This design was run with a modified .lib file in place of the original IHP SG13G2 PDK's. Gate delays, capacitances and power were changed (see the excerpt below), so these are not the results of the original IHP SG13G2. The PDK's .lef, .gds and wire RC files are unchanged.

$ cat config.mk
export PLATFORM = ihp-sg13g2
export DESIGN_NAME = axi_udp_arp_tx
export DESIGN_NICKNAME = d
export VERILOG_FILES = /design/src/rtl/axi_udp_pkg.sv /design/src/rtl/axi_udp_arp_tx.sv
export SDC_FILE = /design/constraint.sdc
export NUM_CORES = 1
export LEC_CHECK = 0
export ABC_AREA = 1
export ABC_CLOCK_PERIOD_IN_PS = 6130
export BUFFER_PORTS_ARGS = -buffer_cell sg13g2_buf_4
export CELL_PAD_IN_SITES_DETAIL_PLACEMENT = 0
export CELL_PAD_IN_SITES_GLOBAL_PLACEMENT = 1
export CORE_MARGIN = 20
export CORE_UTILIZATION = 48
export CTS_CLUSTER_SIZE = 4
export DETAILED_ROUTE_END_ITERATION = 8
export GPL_TIMING_DRIVEN = 0
export LIB_FILES = /design/modified/sg13g2_stdcell_typ_1p20V_25C.lib
export PLACE_DENSITY = 0.95
export SETUP_SLACK_MARGIN = 0.2
export SYNTH_ARGS = -nofsm -noshare
export SYNTH_HDL_FRONTEND = slang
export SYNTH_SLANG_ARGS = --single-unit
$ cat constraint.sdc
create_clock -name clk -period 6.13 [get_ports clk]
set_clock_uncertainty 0.15 [all_clocks]
set_input_delay 0 -clock clk [delete_from_list [all_inputs] [get_ports clk]]
set_output_delay 0 -clock clk [all_outputs]
set_load 0.03 [all_outputs]
$ cat src/rtl/axi_udp_pkg.sv
// Shared protocol constants and helpers for the UDP offload stack.
package axi_udp_pkg;

  localparam logic [47:0] BROADCAST_MAC    = 48'hFFFF_FFFF_FFFF;
  localparam logic [15:0] ETHERTYPE_ARP    = 16'h0806;
  localparam logic [15:0] ARP_HW_TYPE      = 16'h0001;
  localparam logic [15:0] ARP_PROTO_TYPE   = 16'h0800;
  localparam logic [7:0]  ARP_HW_SIZE      = 8'd6;
  localparam logic [7:0]  ARP_PROTO_SIZE   = 8'd4;
  localparam logic [15:0] ARP_OPER_REQUEST = 16'd1;
  localparam logic [15:0] ARP_OPER_REPLY   = 16'd2;

  localparam int ARP_FRAME_LEN     = 42;
  localparam int ETH_MIN_FRAME_LEN = 60;

  // Byte offsets of each field within the Ethernet+ARP frame.
  localparam int ARP_OFF_DA    = 0;
  localparam int ARP_OFF_SA    = 6;
  localparam int ARP_OFF_ETYPE = 12;
  localparam int ARP_OFF_HTYPE = 14;
  localparam int ARP_OFF_PTYPE = 16;
  localparam int ARP_OFF_HLEN  = 18;
  localparam int ARP_OFF_PLEN  = 19;
  localparam int ARP_OFF_OPER  = 20;
  localparam int ARP_OFF_SHA   = 22;
  localparam int ARP_OFF_SPA   = 28;
  localparam int ARP_OFF_THA   = 32;
  localparam int ARP_OFF_TPA   = 38;

  typedef struct packed {
    logic [15:0] oper;
    logic [47:0] tha;
    logic [31:0] tpa;
  } arp_cmd_t;

  // Big-endian byte pickers: byte 0 is the most significant.
  function automatic logic [7:0] be_byte48(input logic [47:0] v, input int i);
    return v[8*(5-i) +: 8];
  endfunction

  function automatic logic [7:0] be_byte32(input logic [31:0] v, input int i);
    return v[8*(3-i) +: 8];
  endfunction

  function automatic logic [7:0] be_byte16(input logic [15:0] v, input int i);
    return v[8*(1-i) +: 8];
  endfunction

endpackage

$ cat src/rtl/axi_udp_arp_tx.sv
// ARP request/reply frame serializer onto an 8-bit AXI4-Stream master.
// Define AXI_UDP_ARP_TX_PAD_EN to zero-pad frames to the 60-byte Ethernet minimum.
module axi_udp_arp_tx
  import axi_udp_pkg::*;
(
  input  logic        clk,
  input  logic        rst,
  input  logic [47:0] local_mac,
  input  logic [31:0] local_ip,
  input  logic        cmd_valid,
  output logic        cmd_ready,
  input  logic [15:0] cmd_oper,
  input  logic [47:0] cmd_tha,
  input  logic [31:0] cmd_tpa,
  output logic [7:0]  m_axis_tdata,
  output logic        m_axis_tvalid,
  input  logic        m_axis_tready,
  output logic        m_axis_tlast,
  output logic        busy
);

`ifdef AXI_UDP_ARP_TX_PAD_EN
  localparam int FRAME_LEN = ETH_MIN_FRAME_LEN;
`else
  localparam int FRAME_LEN = ARP_FRAME_LEN;
`endif
  localparam logic [5:0] LAST_IDX = 6'(FRAME_LEN - 1);

  typedef enum logic {IDLE, SEND} state_e;

  state_e      state_q, state_d;
  arp_cmd_t    cmd_q, cmd_d, cmd_src;
  logic [47:0] mac_q, mac_d, mac_src;
  logic [31:0] ip_q, ip_d, ip_src;
  logic [5:0]  cnt_q, cnt_d, idx;
  logic [7:0]  tdata_q, tdata_d, byte_mux;
  logic        tlast_q, tlast_d;
  logic        accept, xfer, is_req;
  logic [47:0] da, tha_f;

  assign accept = (state_q == IDLE) && cmd_valid;
  assign xfer   = (state_q == SEND) && m_axis_tready;

  // NOTE: sequential state uses non-blocking assignments so every flop samples pre-edge values.
  // NOTE: the latched command fields are reset too; they are a handful of flops, not a RAM.
  always_ff @(posedge clk or posedge rst) begin
    if (rst) begin
      state_q <= IDLE;
      cmd_q   <= '0;
      mac_q   <= '0;
      ip_q    <= '0;
      cnt_q   <= '0;
      tdata_q <= '0;
      tlast_q <= 1'b0;
    end else begin
      state_q <= state_d;
      cmd_q   <= cmd_d;
      mac_q   <= mac_d;
      ip_q    <= ip_d;
      cnt_q   <= cnt_d;
      tdata_q <= tdata_d;
      tlast_q <= tlast_d;
    end
  end

  always_comb begin
    // NOTE: assign a default first so no path through always_comb infers a latch.
    state_d = state_q;
    unique case (state_q)
      IDLE: if (cmd_valid) state_d = SEND;
      SEND: if (m_axis_tready && tlast_q) state_d = IDLE;
      default: state_d = IDLE;
    endcase
  end

  // Byte 0 is built straight from the inputs so it is valid the cycle after accept.
  always_comb begin
    cmd_src = accept ? '{oper: cmd_oper, tha: cmd_tha, tpa: cmd_tpa} : cmd_q;
    mac_src = accept ? local_mac : mac_q;
    ip_src  = accept ? local_ip  : ip_q;
    idx     = accept ? 6'd0 : cnt_q + 6'd1;
    is_req  = (cmd_src.oper == ARP_OPER_REQUEST);
    da      = is_req ? BROADCAST_MAC : cmd_src.tha;
    tha_f   = is_req ? 48'h0 : cmd_src.tha;
  end

  always_comb begin
    int i;
    i = int'(idx);
    if (i < ARP_OFF_SA)         byte_mux = be_byte48(da, i - ARP_OFF_DA);
    else if (i < ARP_OFF_ETYPE) byte_mux = be_byte48(mac_src, i - ARP_OFF_SA);
    else if (i < ARP_OFF_HTYPE) byte_mux = be_byte16(ETHERTYPE_ARP, i - ARP_OFF_ETYPE);
    else if (i < ARP_OFF_PTYPE) byte_mux = be_byte16(ARP_HW_TYPE, i - ARP_OFF_HTYPE);
    else if (i < ARP_OFF_HLEN)  byte_mux = be_byte16(ARP_PROTO_TYPE, i - ARP_OFF_PTYPE);
    else if (i < ARP_OFF_PLEN)  byte_mux = ARP_HW_SIZE;
    else if (i < ARP_OFF_OPER)  byte_mux = ARP_PROTO_SIZE;
    else if (i < ARP_OFF_SHA)   byte_mux = be_byte16(cmd_src.oper, i - ARP_OFF_OPER);
    else if (i < ARP_OFF_SPA)   byte_mux = be_byte48(mac_src, i - ARP_OFF_SHA);
    else if (i < ARP_OFF_THA)   byte_mux = be_byte32(ip_src, i - ARP_OFF_SPA);
    else if (i < ARP_OFF_TPA)   byte_mux = be_byte48(tha_f, i - ARP_OFF_THA);
    else if (i < ARP_FRAME_LEN) byte_mux = be_byte32(cmd_src.tpa, i - ARP_OFF_TPA);
    else                        byte_mux = 8'h00;
  end

  always_comb begin
    cmd_d   = cmd_q;
    mac_d   = mac_q;
    ip_d    = ip_q;
    cnt_d   = cnt_q;
    tdata_d = tdata_q;
    tlast_d = tlast_q;
    if (accept) begin
      cmd_d   = cmd_src;
      mac_d   = local_mac;
      ip_d    = local_ip;
      cnt_d   = 6'd0;
      tdata_d = byte_mux;
      tlast_d = (idx == LAST_IDX);
    end else if (xfer) begin
      if (tlast_q) begin
        tdata_d = 8'h00;
        tlast_d = 1'b0;
      end else begin
        cnt_d   = idx;
        tdata_d = byte_mux;
        tlast_d = (idx == LAST_IDX);
      end
    end
  end

  always_comb begin
    cmd_ready     = (state_q == IDLE) && !rst;
    m_axis_tvalid = (state_q == SEND);
    busy          = (state_q == SEND);
    m_axis_tdata  = tdata_q;
    m_axis_tlast  = tlast_q;
  end

endmodule

$ cat ihp-sg13g2_excerpts/config.mk
# Some lines of ihp-sg13g2/config.mk
# A value set with ?= is a default, which the design's own settings replace.
export DONT_USE_CELLS += \
sg13g2_lgcp_1 \
sg13g2_sighold \
sg13g2_slgcp_1 \
sg13g2_dfrbp_2
export CORE_MARGIN ?= 17.5
export PLACE_DENSITY ?= 0.65
export MIN_ROUTING_LAYER    ?= Metal2
export MAX_ROUTING_LAYER    ?= Metal5
$ cat ihp-sg13g2_excerpts/tech.lef
# Some lines of ihp-sg13g2/lef/sg13g2_tech.lef
LAYER Metal1
  TYPE ROUTING ;
  DIRECTION HORIZONTAL ;
  PITCH 0.42 ;
  WIDTH 0.16 ;
END Metal1
LAYER Metal2
  TYPE ROUTING ;
  DIRECTION VERTICAL ;
  PITCH 0.48 ;
  WIDTH 0.20 ;
END Metal2
LAYER Metal3
  TYPE ROUTING ;
  DIRECTION HORIZONTAL ;
  PITCH 0.42 ;
  WIDTH 0.20 ;
END Metal3
LAYER Metal4
  TYPE ROUTING ;
  DIRECTION VERTICAL ;
  PITCH 0.48 ;
  WIDTH 0.20 ;
END Metal4
LAYER Metal5
  TYPE ROUTING ;
  DIRECTION HORIZONTAL ;
  PITCH 0.42 ;
  WIDTH 0.20 ;
END Metal5
# Some lines of ihp-sg13g2/lef/sg13g2_stdcell.lef
SITE CoreSite
  CLASS CORE ;
  SIZE 0.48 BY 3.78 ;
END CoreSite
$ cat ihp-sg13g2_excerpts/setRC.tcl
# Some lines of ihp-sg13g2/setRC.tcl
# kohm/um and pF/um, for estimates until the routed wires are extracted.
set_layer_rc -layer Metal2 -resistance 2.53519E-03 -capacitance 1.69121E-04
set_layer_rc -layer Metal3 -resistance 1.54329E-03 -capacitance 1.82832E-04
set_layer_rc -layer Metal4 -resistance 6.31424E-04 -capacitance 1.66454E-04
set_layer_rc -layer Metal5 -resistance 6.84051E-04 -capacitance 8.57431E-05
set_wire_rc -signal -resistance 2.07259E-03 -capacitance 1.73072E-04
set_wire_rc -clock -resistance 2.48603E-03 -capacitance 1.44812E-04
$ cat ihp-sg13g2_excerpts/modified/cells.lib
/* Modified .lib (not the original IHP SG13G2 values) */
/* Excerpt of the modified library that the flow read. Cells: for some kinds of gate, the type with
   the most instances after synthesis of run 1. Some cells of the worst setup path after layout of
   run 1 are included. Some of that path's arcs have their delay table, with only the index points
   near the path's slews and loads. Where several tables fit an arc's edges, the slowest sets its
   delay; tables that set no delay on this path are left out. Further tables are examples, with
   their first few index points only. Other cells, attributes and tables are omitted. */
/* /design/modified/sg13g2_stdcell_typ_1p20V_25C.lib (modified) */
library (sg13g2_stdcell_typ_1p20V_25C) {
  delay_model : table_lookup;
  capacitive_load_unit (1,pf);
  leakage_power_unit : "1pW";
  time_unit : "1ns";
  voltage_unit : "1V";
  nom_voltage : 1.2;
  power_lut_template (POWER_7x7ds1) {
    variable_1 : input_transition_time;
    variable_2 : total_output_net_capacitance;
  }
  lu_table_template (TIMING_DELAY_7x7ds1) {
    variable_1 : input_net_transition;
    variable_2 : total_output_net_capacitance;
  }
  power_lut_template (passive_POWER_7x1ds1) {
    variable_1 : input_transition_time;
  }
  cell (sg13g2_a21o_1) {
    area : 12.7008;
    cell_leakage_power : 94.9776;
    pin (X) {
      direction : "output";
      function : "((A1*A2)+B1)";
      max_capacitance : 0.3;
      timing () {
        related_pin : "A1";
        timing_sense : positive_unate;
        timing_type : combinational;
        cell_rise (TIMING_DELAY_7x7ds1) {
          index_1 ("0.0186, 0.0966");
          index_2 ("0.001, 0.0234");
          values ( \
            "0.0597688, 0.11208", \
            "0.0863158, 0.13872" \
          );
        }
      }
    }
    pin (A1) {
      direction : "input";
      capacitance : 0.00369591;
    }
    pin (A2) {
      direction : "input";
      capacitance : 0.00381798;
    }
    pin (B1) {
      direction : "input";
      capacitance : 0.00357902;
    }
  }
  cell (sg13g2_buf_4) {
    area : 14.5152;
    cell_leakage_power : 232.774;
    pin (X) {
      direction : "output";
      function : "A";
      max_capacitance : 1.2;
    }
    pin (A) {
      direction : "input";
      capacitance : 0.00555323;
    }
  }
  cell (sg13g2_buf_8) {
    area : 23.5872;
    pin (X) {
      direction : "output";
      function : "A";
      max_capacitance : 2.4;
      timing () {
        related_pin : "A";
        timing_sense : positive_unate;
        timing_type : combinational;
        cell_rise (TIMING_DELAY_7x7ds1) {
          index_1 ("0.0186, 0.0966, 0.174, 0.3294");
          index_2 ("0.001, 0.1872");
          values ( \
            "0.0296113, 0.0682168", \
            "0.0496496, 0.0888784", \
            "0.0626863, 0.102956", \
            "0.0815373, 0.124172" \
          );
        }
      }
    }
    pin (A) {
      direction : "input";
      capacitance : 0.0128487;
    }
  }
  cell (sg13g2_dfrbpq_1) {
    area : 48.9888;
    cell_leakage_power : 321.625;
    pin (Q) {
      direction : "output";
      function : "IQ";
      max_capacitance : 0.3;
      timing () {
        related_pin : "CLK";
        timing_sense : non_unate;
        timing_type : rising_edge;
        cell_rise (TIMING_DELAY_7x7ds1) {
          index_1 ("0.0186, 0.0966, 0.174");
          index_2 ("0.0234, 0.039");
          values ( \
            "0.188323, 0.225141", \
            "0.220747, 0.257664", \
            "0.242462, 0.27937" \
          );
        }
      }
    }
    pin (CLK) {
      direction : "input";
      capacitance : 0.00351749;
      internal_power () {
        rise_power (passive_POWER_7x1ds1) {
          index_1 ("0.0186, 0.0966, 0.174");
          values ( \
            "0.0132562, 0.0127926, 0.0128243" \
          );
        }
      }
    }
    pin (D) {
      direction : "input";
      capacitance : 0.00180292;
    }
    pin (RESET_B) {
      direction : "input";
      capacitance : 0.00646006;
    }
    ff (IQ,IQN) {
      clear : "RESET_B'";
      clocked_on : "CLK";
      next_state : "D";
    }
  }
  cell (sg13g2_inv_1) {
    area : 5.4432;
    cell_leakage_power : 31.5016;
    pin (Y) {
      direction : "output";
      function : "!(A)";
      max_capacitance : 0.3;
    }
    pin (A) {
      direction : "input";
      capacitance : 0.00355564;
    }
  }
  cell (sg13g2_inv_4) {
    area : 10.8864;
    pin (Y) {
      direction : "output";
      function : "!(A)";
      max_capacitance : 1.2;
      timing () {
        related_pin : "A";
        timing_sense : negative_unate;
        timing_type : combinational;
        cell_fall (TIMING_DELAY_7x7ds1) {
          index_1 ("0.0186, 0.0966, 0.174, 0.3294");
          index_2 ("0.001, 0.0936, 0.156");
          values ( \
            "0.0123611, 0.0548069, 0.0812767", \
            "0.024305, 0.0894345, 0.11823", \
            "0.0303498, 0.115237, 0.149239", \
            "0.0378896, 0.153866, 0.197658" \
          );
        }
      }
    }
    pin (A) {
      direction : "input";
      capacitance : 0.0139142;
    }
  }
  cell (sg13g2_mux2_1) {
    area : 18.144;
    cell_leakage_power : 142.877;
    pin (X) {
      direction : "output";
      function : "(!S*A0)+(S*A1)";
      max_capacitance : 0.3;
      timing () {
        related_pin : "S";
        timing_sense : negative_unate;
        timing_type : combinational;
        when : "(A0 * !A1)";
        cell_fall (TIMING_DELAY_7x7ds1) {
          index_1 ("0.0186, 0.0966, 0.174, 0.3294");
          index_2 ("0.001, 0.0234, 0.039");
          values ( \
            "0.0706896, 0.104389, 0.122814", \
            "0.0877159, 0.121378, 0.139865", \
            "0.0985657, 0.132168, 0.150731", \
            "0.114129, 0.147779, 0.166291" \
          );
        }
      }
      internal_power () {
        related_pin : "S";
        rise_power (POWER_7x7ds1) {
          index_1 ("0.0186, 0.0966");
          index_2 ("0.001, 0.0234");
          values ( \
            "0.0106198, 0.0110651", \
            "0.010513, 0.0109357" \
          );
        }
      }
    }
    pin (A0) {
      direction : "input";
      capacitance : 0.00311422;
    }
    pin (A1) {
      direction : "input";
      capacitance : 0.00323076;
    }
    pin (S) {
      direction : "input";
      capacitance : 0.00565635;
    }
  }
  cell (sg13g2_nand2_1) {
    area : 7.2576;
    cell_leakage_power : 39.8103;
    pin (Y) {
      direction : "output";
      function : "!(A*B)";
      max_capacitance : 0.3;
      internal_power () {
        related_pin : "B";
        rise_power (POWER_7x7ds1) {
          index_1 ("0.0186, 0.0966");
          index_2 ("0.001, 0.0234, 0.039");
          values ( \
            "0.00201406, 0.00216639, 0.00214091", \
            "0.00185655, 0.00202584, 0.0020312" \
          );
        }
      }
    }
    pin (A) {
      direction : "input";
      capacitance : 0.0031168;
    }
    pin (B) {
      direction : "input";
      capacitance : 0.00321637;
    }
  }
  cell (sg13g2_nand2_2) {
    area : 10.8864;
    pin (Y) {
      direction : "output";
      function : "!(A*B)";
      max_capacitance : 0.6;
      timing () {
        related_pin : "A";
        timing_sense : negative_unate;
        timing_type : combinational;
        cell_rise (TIMING_DELAY_7x7ds1) {
          index_1 ("0.0186, 0.0966, 0.174");
          index_2 ("0.001, 0.0468, 0.078");
          values ( \
            "0.0106313, 0.0450804, 0.0676343", \
            "0.0202654, 0.067263, 0.0905996", \
            "0.0249204, 0.0847408, 0.11084" \
          );
        }
      }
    }
    pin (A) {
      direction : "input";
      capacitance : 0.00603895;
    }
    pin (B) {
      direction : "input";
      capacitance : 0.00617018;
    }
  }
  cell (sg13g2_nor2_1) {
    area : 7.2576;
    cell_leakage_power : 58.8757;
    pin (Y) {
      direction : "output";
      function : "!(A+B)";
      max_capacitance : 0.3;
      timing () {
        related_pin : "A";
        timing_sense : negative_unate;
        timing_type : combinational;
        cell_rise (TIMING_DELAY_7x7ds1) {
          index_1 ("0.0186, 0.0966, 0.174");
          index_2 ("0.001, 0.0234");
          values ( \
            "0.0406895, 0.167729", \
            "0.0636423, 0.197919", \
            "0.076114, 0.22426" \
          );
        }
      }
    }
    pin (A) {
      direction : "input";
      capacitance : 0.0031319;
    }
    pin (B) {
      direction : "input";
      capacitance : 0.00300663;
    }
  }
  cell (sg13g2_o21ai_1) {
    area : 9.072;
    cell_leakage_power : 72.1848;
    pin (Y) {
      direction : "output";
      function : "!((A1+A2)*B1)";
      max_capacitance : 0.3;
      timing () {
        related_pin : "A1";
        timing_sense : negative_unate;
        timing_type : combinational;
        cell_rise (TIMING_DELAY_7x7ds1) {
          index_1 ("0.0186, 0.0966, 0.174");
          index_2 ("0.001, 0.0234, 0.039");
          values ( \
            "0.0461206, 0.154303, 0.228379", \
            "0.0657903, 0.176662, 0.250934", \
            "0.07858, 0.195798, 0.270341" \
          );
        }
      }
    }
    pin (A1) {
      direction : "input";
      capacitance : 0.00357384;
    }
    pin (A2) {
      direction : "input";
      capacitance : 0.00354104;
    }
    pin (B1) {
      direction : "input";
      capacitance : 0.00340221;
    }
  }
}
Results with the modified .lib:
; The excerpt's cells in the synthesized netlist of run 1
[synth_cell_usage]
columns = cell, count, total_area_um2
row1 = nand2_1, 320, 2322.4
row2 = dfrbpq_1, 192, 9405.8
row3 = inv_1, 157, 854.6
row4 = o21ai_1, 149, 1351.7
row5 = mux2_1, 106, 1923.3
row6 = nand2_2, 21, 228.6
row7 = buf_4, 19, 275.8
row8 = a21o_1, 11, 139.7
row9 = buf_8, 7, 165.1
row10 = inv_4, 7, 76.2
row11 = nor2_1, 3, 21.8
row12 = other types (13), 237, 2170.0
row13 = total, 1229, 18935.0

; Slew, load and delay along the final worst setup path of run 1
; Extracted parasitics: loads include the wires, and delays are computed at the effective capacitance, not at the whole load.
[layout_path_start]
kind = register to register
launch_clk_at_ns = 0.2111
[layout_arcs]
columns = cell, pins, edges, input_wire_delay_ns, in_slew_ns, output_load_pF, arc_delay_ns
row1 = dfrbpq_1, CLK -> Q, rise -> rise, 0.0000, 0.0158, 0.0352, 0.2150
row2 = inv_4, A -> Y, rise -> fall, 0.0002, 0.1257, 0.0434, 0.0593
row3 = nand2_2, A -> Y, fall -> rise, 0.0004, 0.0449, 0.0420, 0.0480
row4 = buf_8, A -> X, rise -> rise, 0.0007, 0.0504, 0.0198, 0.0416
row5 = buf_1, A -> X, rise -> rise, 0.0001, 0.0130, 0.0673, 0.1241
row6 = buf_8, A -> X, rise -> rise, 0.0014, 0.1471, 0.0248, 0.0632
row7 = buf_1, A -> X, rise -> rise, 0.0005, 0.0166, 0.0409, 0.0864
row8 = buf_4, A -> X, rise -> rise, 0.0002, 0.0909, 0.0152, 0.0642
row9 = buf_1, A -> X, rise -> rise, 0.0001, 0.0184, 0.0517, 0.1026
row10 = buf_8, A -> X, rise -> rise, 0.0003, 0.1140, 0.0418, 0.0610
row11 = buf_1, A -> X, rise -> rise, 0.0010, 0.0196, 0.0665, 0.1247
row12 = buf_2, A -> X, rise -> rise, 0.0010, 0.1455, 0.0312, 0.0824
row13 = buf_1, A -> X, rise -> rise, 0.0005, 0.0400, 0.0805, 0.1497
row14 = buf_4, A -> X, rise -> rise, 0.0006, 0.1753, 0.0281, 0.0875
row15 = buf_1, A -> X, rise -> rise, 0.0004, 0.0262, 0.0944, 0.1661
row16 = buf_2, A -> X, rise -> rise, 0.0007, 0.2051, 0.0234, 0.0849
row17 = buf_1, A -> X, rise -> rise, 0.0004, 0.0330, 0.0701, 0.1322
row18 = buf_2, A -> X, rise -> rise, 0.0009, 0.1534, 0.0301, 0.0829
row19 = buf_1, A -> X, rise -> rise, 0.0003, 0.0390, 0.0714, 0.1356
row20 = mux2_1, S -> X, rise -> fall, 0.0006, 0.1561, 0.0117, 0.1120
[layout_capture]
t_arrival_ns = 2.2449
required_time_ns = 6.0945
setup_slack_ns = 3.8497

Results with the modified .lib:
==> flow_metrics.py, run 1 <==
metrics = {
    "run_status": {
        "outcome": "finished, violations left",
        "violated_checks": "fanout limit",
    },
    "route": {
        "wl_per_cell_um": 34.7,
        "initial_detailed_routing_violation_count": 1179,
        "metal4_length_um": 8850,
        "dr_wl_metal3_um": 25200,
        "totalWireLength_um": 66700,
        "route.detailed.drc": 0,
        "antenna_violating_nets_post_route": 0,
        "detail_route.first_pass.iterations": 5,
        "wirelength_metal2_um": 32400,
        "detailroute.via_count": 12200,
        "viasPerCell": 6.34,
    },
    "global_route": {
        "grt_use_metal3": 0.198,
        "number_of_global_route_vias_before_repair": 11600,
        "grt_overflow": 0,
        "global_route.usage.metal2": 0.396,
        "grt_util_all_layers": 0.148,
        "grt_pass1_wl_um": 94200,
        "initial_antenna_violation_count": 0,
        "top_usage_layer": "Metal2",
        "metal4_usage": 0.0228,
        "grt_start_max_net_pins": 17,
    },
    "min_path": {
        "min_to": "mac_q[25]$_DFF_PP0_",
        "hold_wc_path_type": "in2reg",
        "hold_path.startpoint": "local_mac[25]",
        "hold_path_depth": 4,
    },
    "clock_network": {
        "cts_tree": "done",
        "numCtsBuffers": 49,
        "clock_tree.root_cell": "sg13g2_buf_8",
        "cts-htree-levels": 5,
        "clk-insertion-delay-late_ns": 0.23,
        "number_of_buffers_between_clock_root_and_the_deepest_sink": 3,
        "cts_setup_buffers": 0,
        "clock-sinks": 192,
        "worst_setup_hold_path_clk_slew_ns": 0.02,
    },
    "worst_setup_path": {
        "cp_num_buf_inv": 17,
        "critPathSlowestCell": "sg13g2_dfrbpq_1",
        "worstSetupPathType": "reg2reg",
        "crit_path_end_kind": "flop",
        "reg2reg_setup_slack_ns": 3.85,
        "path_max_fanout": 8,
        "timing.critical_path.slowest_cell_delay_ns": 0.21,
        "cp_common_cell": "sg13g2_buf_1",
        "timing.critical_path.max_delay_family": "buffers and inverters",
        "rr_startpoint": "busy$_DFF_PP0_",
        "critPathLaunchType": "flop",
        "worst_r2r_path_depth": 19,
        "worst-endpoint-arrival_ns": 2.24,
        "regToRegEndpoint": "cmd_q[55]$_DFFE_PP0P_",
        "cp_data_required_time_ns": 6.09,
        "timing.critical_path.cells": "inv_4, nand2_2, buf_8, buf_1, buf_8, buf_1, buf_4, buf_1, buf_8, buf_1, buf_2, buf_1, buf_4, buf_1, buf_2, buf_1, buf_2, buf_1, mux2_1",
    },
    "pwr": {
        "power_density_nw_per_um2": 238,
        "power.ir.vdd_worst_mv": 9.26,
        "seq_power_share": 0.455,
        "clock_power_share": 0.188,
        "comb_power_share": 0.358,
        "cellLeakagePower_nw": 585,
        "power.switching_mw": 2.21,
        "power.internal_mw": 4.87,
        "sw_frac_of_total": 0.312,
    },
    "synthesis": {
        "synth_seq_area_share": 0.497,
        "synth.distinct_cells": 24,
        "post_synth_instance_area_um2": 18900,
        "ys_warn_count": 1,
        "syn-instance-count": 1229,
        "ys_ff_latch": 192,
        "syn_avg_cell_area_um2": 15.4,
        "syn-num-nets": 1409,
    },
    "final_layout": {
        "antenna_cells_inserted": 0,
        "design_area_um2": 29700,
        "post_route_cells_drive_above_1_share": 0.171,
        "finish.net_count": 2102,
        "area.growth.synth_to_final_pct": 56.9,
    },
    "floorplanning": {
        "floorplan.rows": 51,
        "die_area_um2": 56900,
        "die_y_um": 239,
        "top_level_ports": 192,
        "core_um2": 38200,
        "floorplan.die.width_um": 239,
        "start_util": 0.495,
        "floorplan.tapcells": 0,
    },
    "place": {
        "dpl.hpwl_um": 39000,
        "preCtsSetupSlack_ns": 3.94,
        "placement.io_buffers": 190,
        "placed_area_um2": 22400,
        "gp_congestion": 0.568,
    },
    "sta": {
        "setup_viol": 0,
        "rsz_0062_raised_after_global_routing": "no",
        "finalSetupTns_ns": 0,
        "finalHoldViolCount": 0,
        "min_period_ns": 2.28,
        "finalWorstSetupSlack_ns": 3.85,
        "tightestPinTransition_ns": 0.224,
        "max_clock_freq_ghz": 0.439,
        "max_fanout_violation_count": 1,
        "relSlewSlack": 0.911,
        "portion_of_the_clock_cycle_consumed_by_the_worst_path_in_the_final_layout": 0.372,
        "maxSlewViolCount": 0,
    },
    "job": {
        "timing.max_cap.violations": 0,
    },
}
[per-stage QoR]
stage,std cells,total power [mW],hold slack [ns],util
2_1_floorplan,1229,4.73,-0.0840,-
3_3_place_gp,1419,5.25,-0.0480,0.568
3_5_place_dp,1514,5.34,-0.0472,0.586
4_1_cts,1876,6.78,-0.222,0.759
5_1_grt,1920,7.34,0.00415,0.777
6_report,1920,7.08,0.00133,0.777
[what timing repair did]
item,CTS,global route
resized for setup,0,0
hold endpoints to repair,191,43
hold buffers,313,43
[cell type report]
type,count,area [um^2]
buffer,60,720
clock buffer,49,1500
fill,1339,8510
inverter,179,1050
multi-input combinational,798,7760
sequential,192,9410
timing repair buffer,642,9270
[worst max-delay path by stage]
stage / startpoint / to / slack, ns / cells past startpoint
6_report: busy$_DFF_PP0_ / cmd_q[55]$_DFFE_PP0P_ / 3.85 / 19
3_3_place_gp: rst / cmd_q[13]$_DFFE_PP0P_ / 1.77 / 2
2_1_floorplan: rst / busy$_DFF_PP0_ / 2.74 / 1
4_1_cts: busy$_DFF_PP0_ / cmd_q[55]$_DFFE_PP0P_ / 3.93 / 19
3_5_place_dp: busy$_DFF_PP0_ / mac_q[0]$_DFF_PP0_ / 3.94 / 19
5_1_grt: busy$_DFF_PP0_ / cmd_q[55]$_DFFE_PP0P_ / 3.75 / 19
[flip-flops by register name (all words and copies together) (netlist names)]
register and cells:
cmd_q 96, busy 1, ip_q 32, m_axis_tlast 1, m_axis_tdata 8, cnt_q 6, mac_q 48
[synth_stat cells, drive strengths merged]
library cell    n  area share
nand2         341        0.13
dfrbpq        192        0.50
inv           179       0.055
o21ai         149       0.071
mux2          106        0.10
nand2b         82       0.039
nand3          76       0.036
buf            60       0.038
nand3b         14      0.0094
a21o           11      0.0074
a21oi          11      0.0053
nor2            4      0.0017
a22oi           1     0.00057
nand4           1     0.00057
nor3            1     0.00086
nor4            1     0.00057
[placed cells by master (no fill, tap or decap), types with 76 or more instances in the layout]
master                netlist  layout
sg13g2_buf_4               19     209
sg13g2_o21ai_1            149     149
sg13g2_inv_1              157     157
sg13g2_buf_1               16     112
sg13g2_mux2_1             106     106
sg13g2_nand3_1             76      76
sg13g2_nand2b_1            82      82
sg13g2_dlygate4sd3_1        0     356
sg13g2_nand2_1            320     320
sg13g2_dfrbpq_1           192     192
[cell families (layout without fill, tap and decap cells)]
kind of cell,count (synthesis),in the layout,share of synthesized area
mux,106,106,0.102
flops,192,192,0.497
compound gates,172,172,0.0846
simple gates,520,520,0.224
buf+inv,239,930,0.0935
[worst min-delay path: cells and delay by family]
family | cells | cell delay (ns)
buffers and inverters | 3 | 0.25
AO/OA/AOI/OAI | 1 | 0.06
[metal layers]
metal,vias to the layer above,part of all wire
Metal1,5440,-
Metal2,5748,0.49
Metal3,969,0.38
Metal4,23,0.13
Metal5,-,0.0037
[power groups by stage]
stage	logic [mW]	registers, mW	clock network (mW)
finish	2.53	3.22	1.33
global route	2.73	3.25	1.37
CTS	2.32	3.18	1.28
detailed placement	2.16	3.18	0
global placement	2.05	3.21	0
floorplan	1.56	3.17	0
Note: power is estimated with default switching activity, not from simulation.
==> run 2: changes to the inputs <==
ABC_CLOCK_PERIOD_IN_PS = 2300   (was 6130)
CORE_UTILIZATION = 45   (was 48)
PLACE_DENSITY = 0.93   (was 0.95)
clock period = 2.3 ns   (was 6.13 ns; I/O delays follow)
Results with the modified .lib:
==> flow_metrics.py, run 2 (synthesis results as in run 1) <==
metrics = {
    "clock_network": {
        "worst_setup_hold_path_clk_slew_ns": 0.02,
        "cts_setup_buffers": 0,
        "numCtsBuffers": 49,
        "cts_tree": "done",
        "clock_tree.root_cell": "sg13g2_buf_8",
        "clk-insertion-delay-late_ns": 0.22,
        "clock-sinks": 192,
        "cts-htree-levels": 5,
        "number_of_buffers_between_clock_root_and_the_deepest_sink": 3,
    },
    "floorplanning": {
        "floorplan.die.width_um": 245,
        "core_um2": 41100,
        "die_area_um2": 60100,
        "die_y_um": 245,
        "floorplan.rows": 53,
        "floorplan.tapcells": 0,
        "start_util": 0.461,
        "top_level_ports": 192,
    },
    "worst_setup_path": {
        "worst-endpoint-arrival_ns": 1.95,
        "setup.worst_path.start": "busy$_DFF_PP0_",
        "rr_startpoint": "busy$_DFF_PP0_",
        "critPathLaunchType": "flop",
        "crit_path_end_kind": "flop",
        "timing.critical_path.cells": "inv_4, nand2_2, buf_8, buf_2, buf_8, buf_1, buf_4, buf_1, buf_8, buf_1, buf_2, buf_2, buf_4, buf_2, buf_2, buf_2, buf_2, buf_2, mux2_1",
        "regToRegEndpoint": "mac_q[5]$_DFF_PP0_",
        "path_max_fanout": 8,
        "timing.critical_path.depth": 19,
        "cp_num_buf_inv": 17,
        "reg2reg_setup_slack_ns": 0.31,
        "cp_data_required_time_ns": 2.27,
        "timing.critical_path.slowest_cell_delay_ns": 0.21,
        "timing.critical_path.max_delay_family": "buffers and inverters",
        "critPathSlowestCell": "sg13g2_dfrbpq_1",
        "crit_path_end": "mac_q[5]$_DFF_PP0_",
        "cp_common_cell": "sg13g2_buf_2",
        "worstSetupPathType": "reg2reg",
        "worst_r2r_path_depth": 19,
    },
    "final_layout": {
        "layout_common_cells": "sg13g2_dlygate4sd3_1 (358), sg13g2_nand2_1 (320), sg13g2_buf_4 (209)",
        "mostFrequentLayoutCell": "sg13g2_dlygate4sd3_1",
        "post_route_cells_drive_above_1_share": 0.175,
        "largest-register": "cmd_q",
        "largest_reg_flops": 96,
        "final-instance-count-excl-fill": 1919,
        "finish.net_count": 2101,
        "largest_registers": "cmd_q (96), mac_q (48), ip_q (32)",
        "antenna_cells_inserted": 0,
        "area.growth.synth_to_final_pct": 57.0,
    },
    "sta": {
        "max_fanout_violation_count": 1,
        "tightestPinTransition_ns": 0.225,
        "max_clock_freq_ghz": 0.503,
        "relSlewSlack": 0.910,
        "timing.hold.ws_ns": -0.00115,
        "min_period_ns": 1.99,
        "finalWorstSetupSlack_ns": 0.314,
        "maxSlewViolCount": 0,
        "setup_viol": 0,
        "rsz_0062_raised_after_global_routing": "no",
        "finalHoldViolCount": 1,
        "portion_of_the_clock_cycle_consumed_by_the_worst_path_in_the_final_layout": 0.864,
    },
    "min_path": {
        "hold_wc_path_type": "in2reg",
        "hold_path.startpoint": "local_mac[26]",
    },
    "place": {
        "dpl.hpwl_um": 40100,
        "gp_congestion": 0.556,
        "preCtsSetupSlack_ns": 0.0686,
        "placement.io_buffers": 190,
        "dp_cells": 1512,
    },
    "global_route": {
        "grt_util_all_layers": 0.135,
        "grt_overflow": 0,
        "grt_pass1_wl_um": 91100,
        "grt_start_max_net_pins": 17,
        "number_of_global_route_vias_before_repair": 11400,
        "initial_antenna_violation_count": 0,
    },
    "pwr": {
        "power_density_nw_per_um2": 628,
        "power.ir.vdd_worst_mv": 22.1,
        "cellLeakagePower_nw": 693,
    },
    "route": {
        "wl_per_cell_um": 32.9,
        "initial_detailed_routing_violation_count": 928,
        "viasPerCell": 6.05,
        "detail_route.first_pass.iterations": 5,
        "antenna_violating_nets_post_route": 0,
        "route.detailed.drc": 0,
        "totalWireLength_um": 63100,
        "detailroute.via_count": 11600,
    },
    "job": {
        "timing.max_cap.violations": 0,
    },
    "run_status": {
        "outcome": "finished, violations left",
        "violated_checks": "hold timing, fanout limit",
    },
}
## run 2: changes by cell type in the layout (fill, tap and decap cells not counted), sizes merged
cell         delta
buf             -3
dlygate4sd3     +2
## run 2: final cells by class
cell class,count,area [um^2]
Buffer,60,720
Clock buffer,49,1500
Fill cell,1654,11300
Inverter,179,1050
Multi-Input combinational cell,798,7760
Sequential cell,192,9410
Timing Repair Buffer,641,9290
## run 2: per-layer routing
metal / vias to the layer above / GRT usage / wire length (um)
Metal3: 741 / 0.185 / 24300
Metal1: 5438 / - / -
Metal5: - / 0 / 103
Metal2: 5407 / 0.350 / 31500
Metal4: 26 / 0.0247 / 7120
## run 2: repair_timing
action | in CTS | in global routing
hold endpoints to repair | 200 | 43
hold buffers | 313 | 45
gates resized for setup | 2 | 4
pin swaps | 0 | 0
endpoints found under the setup margin | 10 | 12
## run 2: worst min-delay path by stage
stage               slack (ns)                     to  cells past startpoint
finish                  -0.001    mac_q[26]$_DFF_PP0_                      4
global route             0.004    mac_q[26]$_DFF_PP0_                      4
CTS                      -0.22  cmd_q[83]$_DFFE_PP0P_                      4
detailed placement       -0.05  cmd_q[71]$_DFFE_PP0P_                      3
global placement         -0.05     ip_q[20]$_DFF_PP0_                      3
floorplan                -0.08  cmd_q[46]$_DFFE_PP0P_                      2
## run 2: power by group
group / total, mW / switching, mW / internal [mW]
registers: 8.56 / 0.496 / 8.06
logic: 6.64 / 3.80 / 2.83
clock network: 3.48 / 1.37 / 2.11
## run 2: worst reg2reg max path, delay by kind of cell (launching register included)
| kind | cells | stage delay, ns |
|---|---|---|
| flip-flops | 1 | 0.21 |
| multiplexers | 1 | 0.11 |
| AND/OR/NAND/NOR | 1 | 0.05 |
| buffers and inverters | 17 | 1.36 |
## run 2: stage by stage
step                      setup TNS [ns]  cell area (um^2)  total power, mW  hold slack [ns]   util
final                                  0             29700             18.7         -0.00115  0.724
after global routing                   0             29700             19.4          0.00360  0.724
after global placement            -15.03             21700             14.0          -0.0484  0.528
after floorplan                        0             18900             12.6          -0.0840      -
after CTS                              0             29000             18.1           -0.216  0.706
after detailed placement               0             22400             14.3          -0.0471  0.545
==> run 3: changes to the inputs <==
ABC_CLOCK_PERIOD_IN_PS = 1700   (was 2300)
CORE_UTILIZATION = 40   (was 45)
PLACE_DENSITY = 0.87   (was 0.93)
clock period = 1.7 ns   (was 2.3 ns; I/O delays follow)
Results with the modified .lib:
==> flow_metrics.py, run 3 (synthesis results as in run 1) <==
metrics = {
    "run_status": {
        "outcome": "finished, violations left",
        "violated_checks": "fanout limit",
    },
    "sta": {
        "maxSlewViolCount": 0,
        "max_fanout_violation_count": 1,
        "max_clock_freq_ghz": 0.702,
        "finalHoldViolCount": 0,
        "setup_viol": 0,
        "rsz_0062_raised_after_global_routing": "yes",
        "min_period_ns": 1.43,
        "finalSetupTns_ns": 0,
        "portion_of_the_clock_cycle_consumed_by_the_worst_path_in_the_final_layout": 0.839,
        "relSlewSlack": 0.908,
        "tightestPinTransition_ns": 0.232,
    },
    "floorplanning": {
        "core_um2": 45900,
        "top_level_ports": 192,
        "die_y_um": 258,
        "floorplan.die.width_um": 258,
        "floorplan.rows": 56,
        "start_util": 0.412,
        "floorplan.tapcells": 0,
        "die_area_um2": 66300,
    },
    "route": {
        "initial_detailed_routing_violation_count": 912,
        "totalWireLength_um": 61400,
        "wl_per_cell_um": 31.8,
        "route.detailed.drc": 0,
        "detail_route.first_pass.iterations": 5,
        "viasPerCell": 5.85,
        "antenna_violating_nets_post_route": 0,
        "detailroute.via_count": 11300,
    },
    "global_route": {
        "grt_util_all_layers": 0.120,
        "grt_pass1_wl_um": 88100,
        "grt_overflow": 0,
        "initial_antenna_violation_count": 0,
        "number_of_global_route_vias_before_repair": 11200,
        "grt_start_max_net_pins": 17,
    },
    "place": {
        "placed_area_um2": 22400,
        "placement.io_buffers": 190,
        "dpl.hpwl_um": 40500,
        "gp_congestion": 0.556,
    },
    "worst_setup_path": {
        "worst-endpoint-arrival_ns": 1.39,
        "cp_data_required_time_ns": 1.67,
        "crit_path_end_kind": "flop",
        "timing.critical_path.cells": "inv_4, nand2_2, buf_8, buf_16, buf_16, buf_16, buf_4, buf_4, buf_2, buf_2, o21ai_1, nand2_1, nand3_1, nand2_1, inv_1, o21ai_1, o21ai_1, nand2_1, inv_1, nand2_1, nand2_1, nand2_1",
        "path_max_fanout": 8,
        "timing.critical_path.slowest_cell_delay_ns": 0.16,
        "cp_common_cell": "sg13g2_nand2_1",
        "worstSetupPathType": "reg2reg",
        "critPathLaunchType": "flop",
        "critPathSlowestCell": "sg13g2_dfrbpq_2",
    },
    "job": {
        "timing.max_cap.violations": 0,
    },
    "pwr": {
        "power.ir.vdd_worst_mv": 28.5,
        "cellLeakagePower_nw": 876,
        "power_density_nw_per_um2": 837,
    },
    "clock_network": {
        "clk-insertion-delay-late_ns": 0.23,
        "number_of_buffers_between_clock_root_and_the_deepest_sink": 3,
        "clock-sinks": 192,
        "cts_tree": "done",
        "cts-htree-levels": 5,
        "clock_tree.root_cell": "sg13g2_buf_8",
        "worst_setup_hold_path_clk_slew_ns": 0.02,
        "numCtsBuffers": 49,
    },
    "final_layout": {
        "largest_registers": "cmd_q (96), mac_q (48), ip_q (32)",
        "largest-register": "cmd_q",
        "largest_reg_flops": 96,
        "post_route_cells_drive_above_1_share": 0.193,
        "area.growth.synth_to_final_pct": 59.9,
        "finish.net_count": 2113,
        "mostFrequentLayoutCell": "sg13g2_dlygate4sd3_1",
        "design_area_um2": 30300,
        "filler_cell_count": 2051,
        "layout_common_cells": "sg13g2_dlygate4sd3_1 (358), sg13g2_nand2_1 (316), sg13g2_buf_4 (213)",
        "antenna_cells_inserted": 0,
    },
    "min_path": {
        "hold_wc_path_type": "in2reg",
    },
}
==> run 3: cell count changes in the layout (fill, tap and decap cells not counted), moves of 4 or more <==
| cell | change |
|---|---|
| sg13g2_nand2_1 | -4 |
| sg13g2_buf_4 | +4 |
| sg13g2_buf_2 | +8 |
| sg13g2_buf_1 | -17 |
| sg13g2_buf_16 | +5 |
| sg13g2_nand2_2 | +4 |
| sg13g2_buf_8 | +12 |
==> run 3: power by group <==
group          total (mW)  internal, mW  switching, mW
logic                9.08          4.00           5.08
registers            11.5          10.9          0.639
clock network        4.72          2.85           1.87
==> run 3: area by class of cell <==
| cell class | instances | area, um^2 | share of cell area |
|---|---|---|---|
| Sequential cell | 192 | 9410 | 0.311 |
| Timing Repair Buffer | 653 | 9740 | 0.322 |
| Clock buffer | 49 | 1500 | 0.0497 |
| Buffer | 60 | 784 | 0.0259 |
| Multi-Input combinational cell | 798 | 7780 | 0.257 |
| Inverter | 179 | 1060 | 0.0351 |
==> run 3: layer usage <==
metal / wire, um / track usage / part of all wire
Metal2: 31800 / 0.308 / 0.52
Metal3: 24800 / 0.173 / 0.40
Metal4: 4650 / 0.0137 / 0.076
Metal5: 115 / 0 / 0.0019
==> run 3: worst max-delay path, delay by kind of cell (launching register included) <==
family                 cells  cell delay (ns)
and+or+nand+nor            8             0.25
buffers and inverters     11             0.51
AOI/OAI and AO/OA          3             0.26
DFF                        1             0.16
==> run 3: timing repair <==
action | in CTS | in global routing
cloned | 0 | 0
pin swaps | 9 | 24
setup buffers | 3 | 9
hold buffers | 315 | 43
endpoints found under the hold margin | 207 | 51
gates resized for setup | 48 | 39
setup endpoints to repair | 83 | 16
==> run 3: final timing paths <==
| kind | from | depth (start not counted) | slack, ns | endpoint |
|---|---|---|---|---|
| min in group asynchronous | rst | 4 | 0.08 | mac_q[26]$_DFF_PP0_ |
| worst max register to register | busy$_DFF_PP0_ | 22 | 0.27 | m_axis_tdata[5]$_DFFE_PP0P_ |
| worst max-delay path | busy$_DFF_PP0_ | 22 | 0.27 | m_axis_tdata[5]$_DFFE_PP0P_ |
| worst min register to register | m_axis_tdata[6]$_DFFE_PP0P_ | 2 | 0.07 | m_axis_tdata[6]$_DFFE_PP0P_ |
| max in group asynchronous | rst | 7 | 0.77 | cmd_q[28]$_DFFE_PP0P_ |
| worst min-delay path | local_mac[11] | 4 | 0.002 | mac_q[11]$_DFF_PP0_ |
==> run 3: per-stage QoR <==
| stage | total power, mW | cells | utilization | setup WS (ns) | hold slack (ns) |
|---|---|---|---|---|---|
| after floorplan | 17.0 | 1229 | - | 0.476 | -0.0840 |
| after global placement | 18.9 | 1419 | 0.472 | 0.215 | -0.0479 |
| after detailed placement | 19.3 | 1512 | 0.487 | -0.520 | -0.0471 |
| after CTS | 24.6 | 1879 | 0.636 | 0.201 | -0.214 |
| after global routing | 26.4 | 1931 | 0.659 | 0.180 | 0.00514 |
| final | 25.3 | 1931 | 0.659 | 0.275 | 0.00195 |
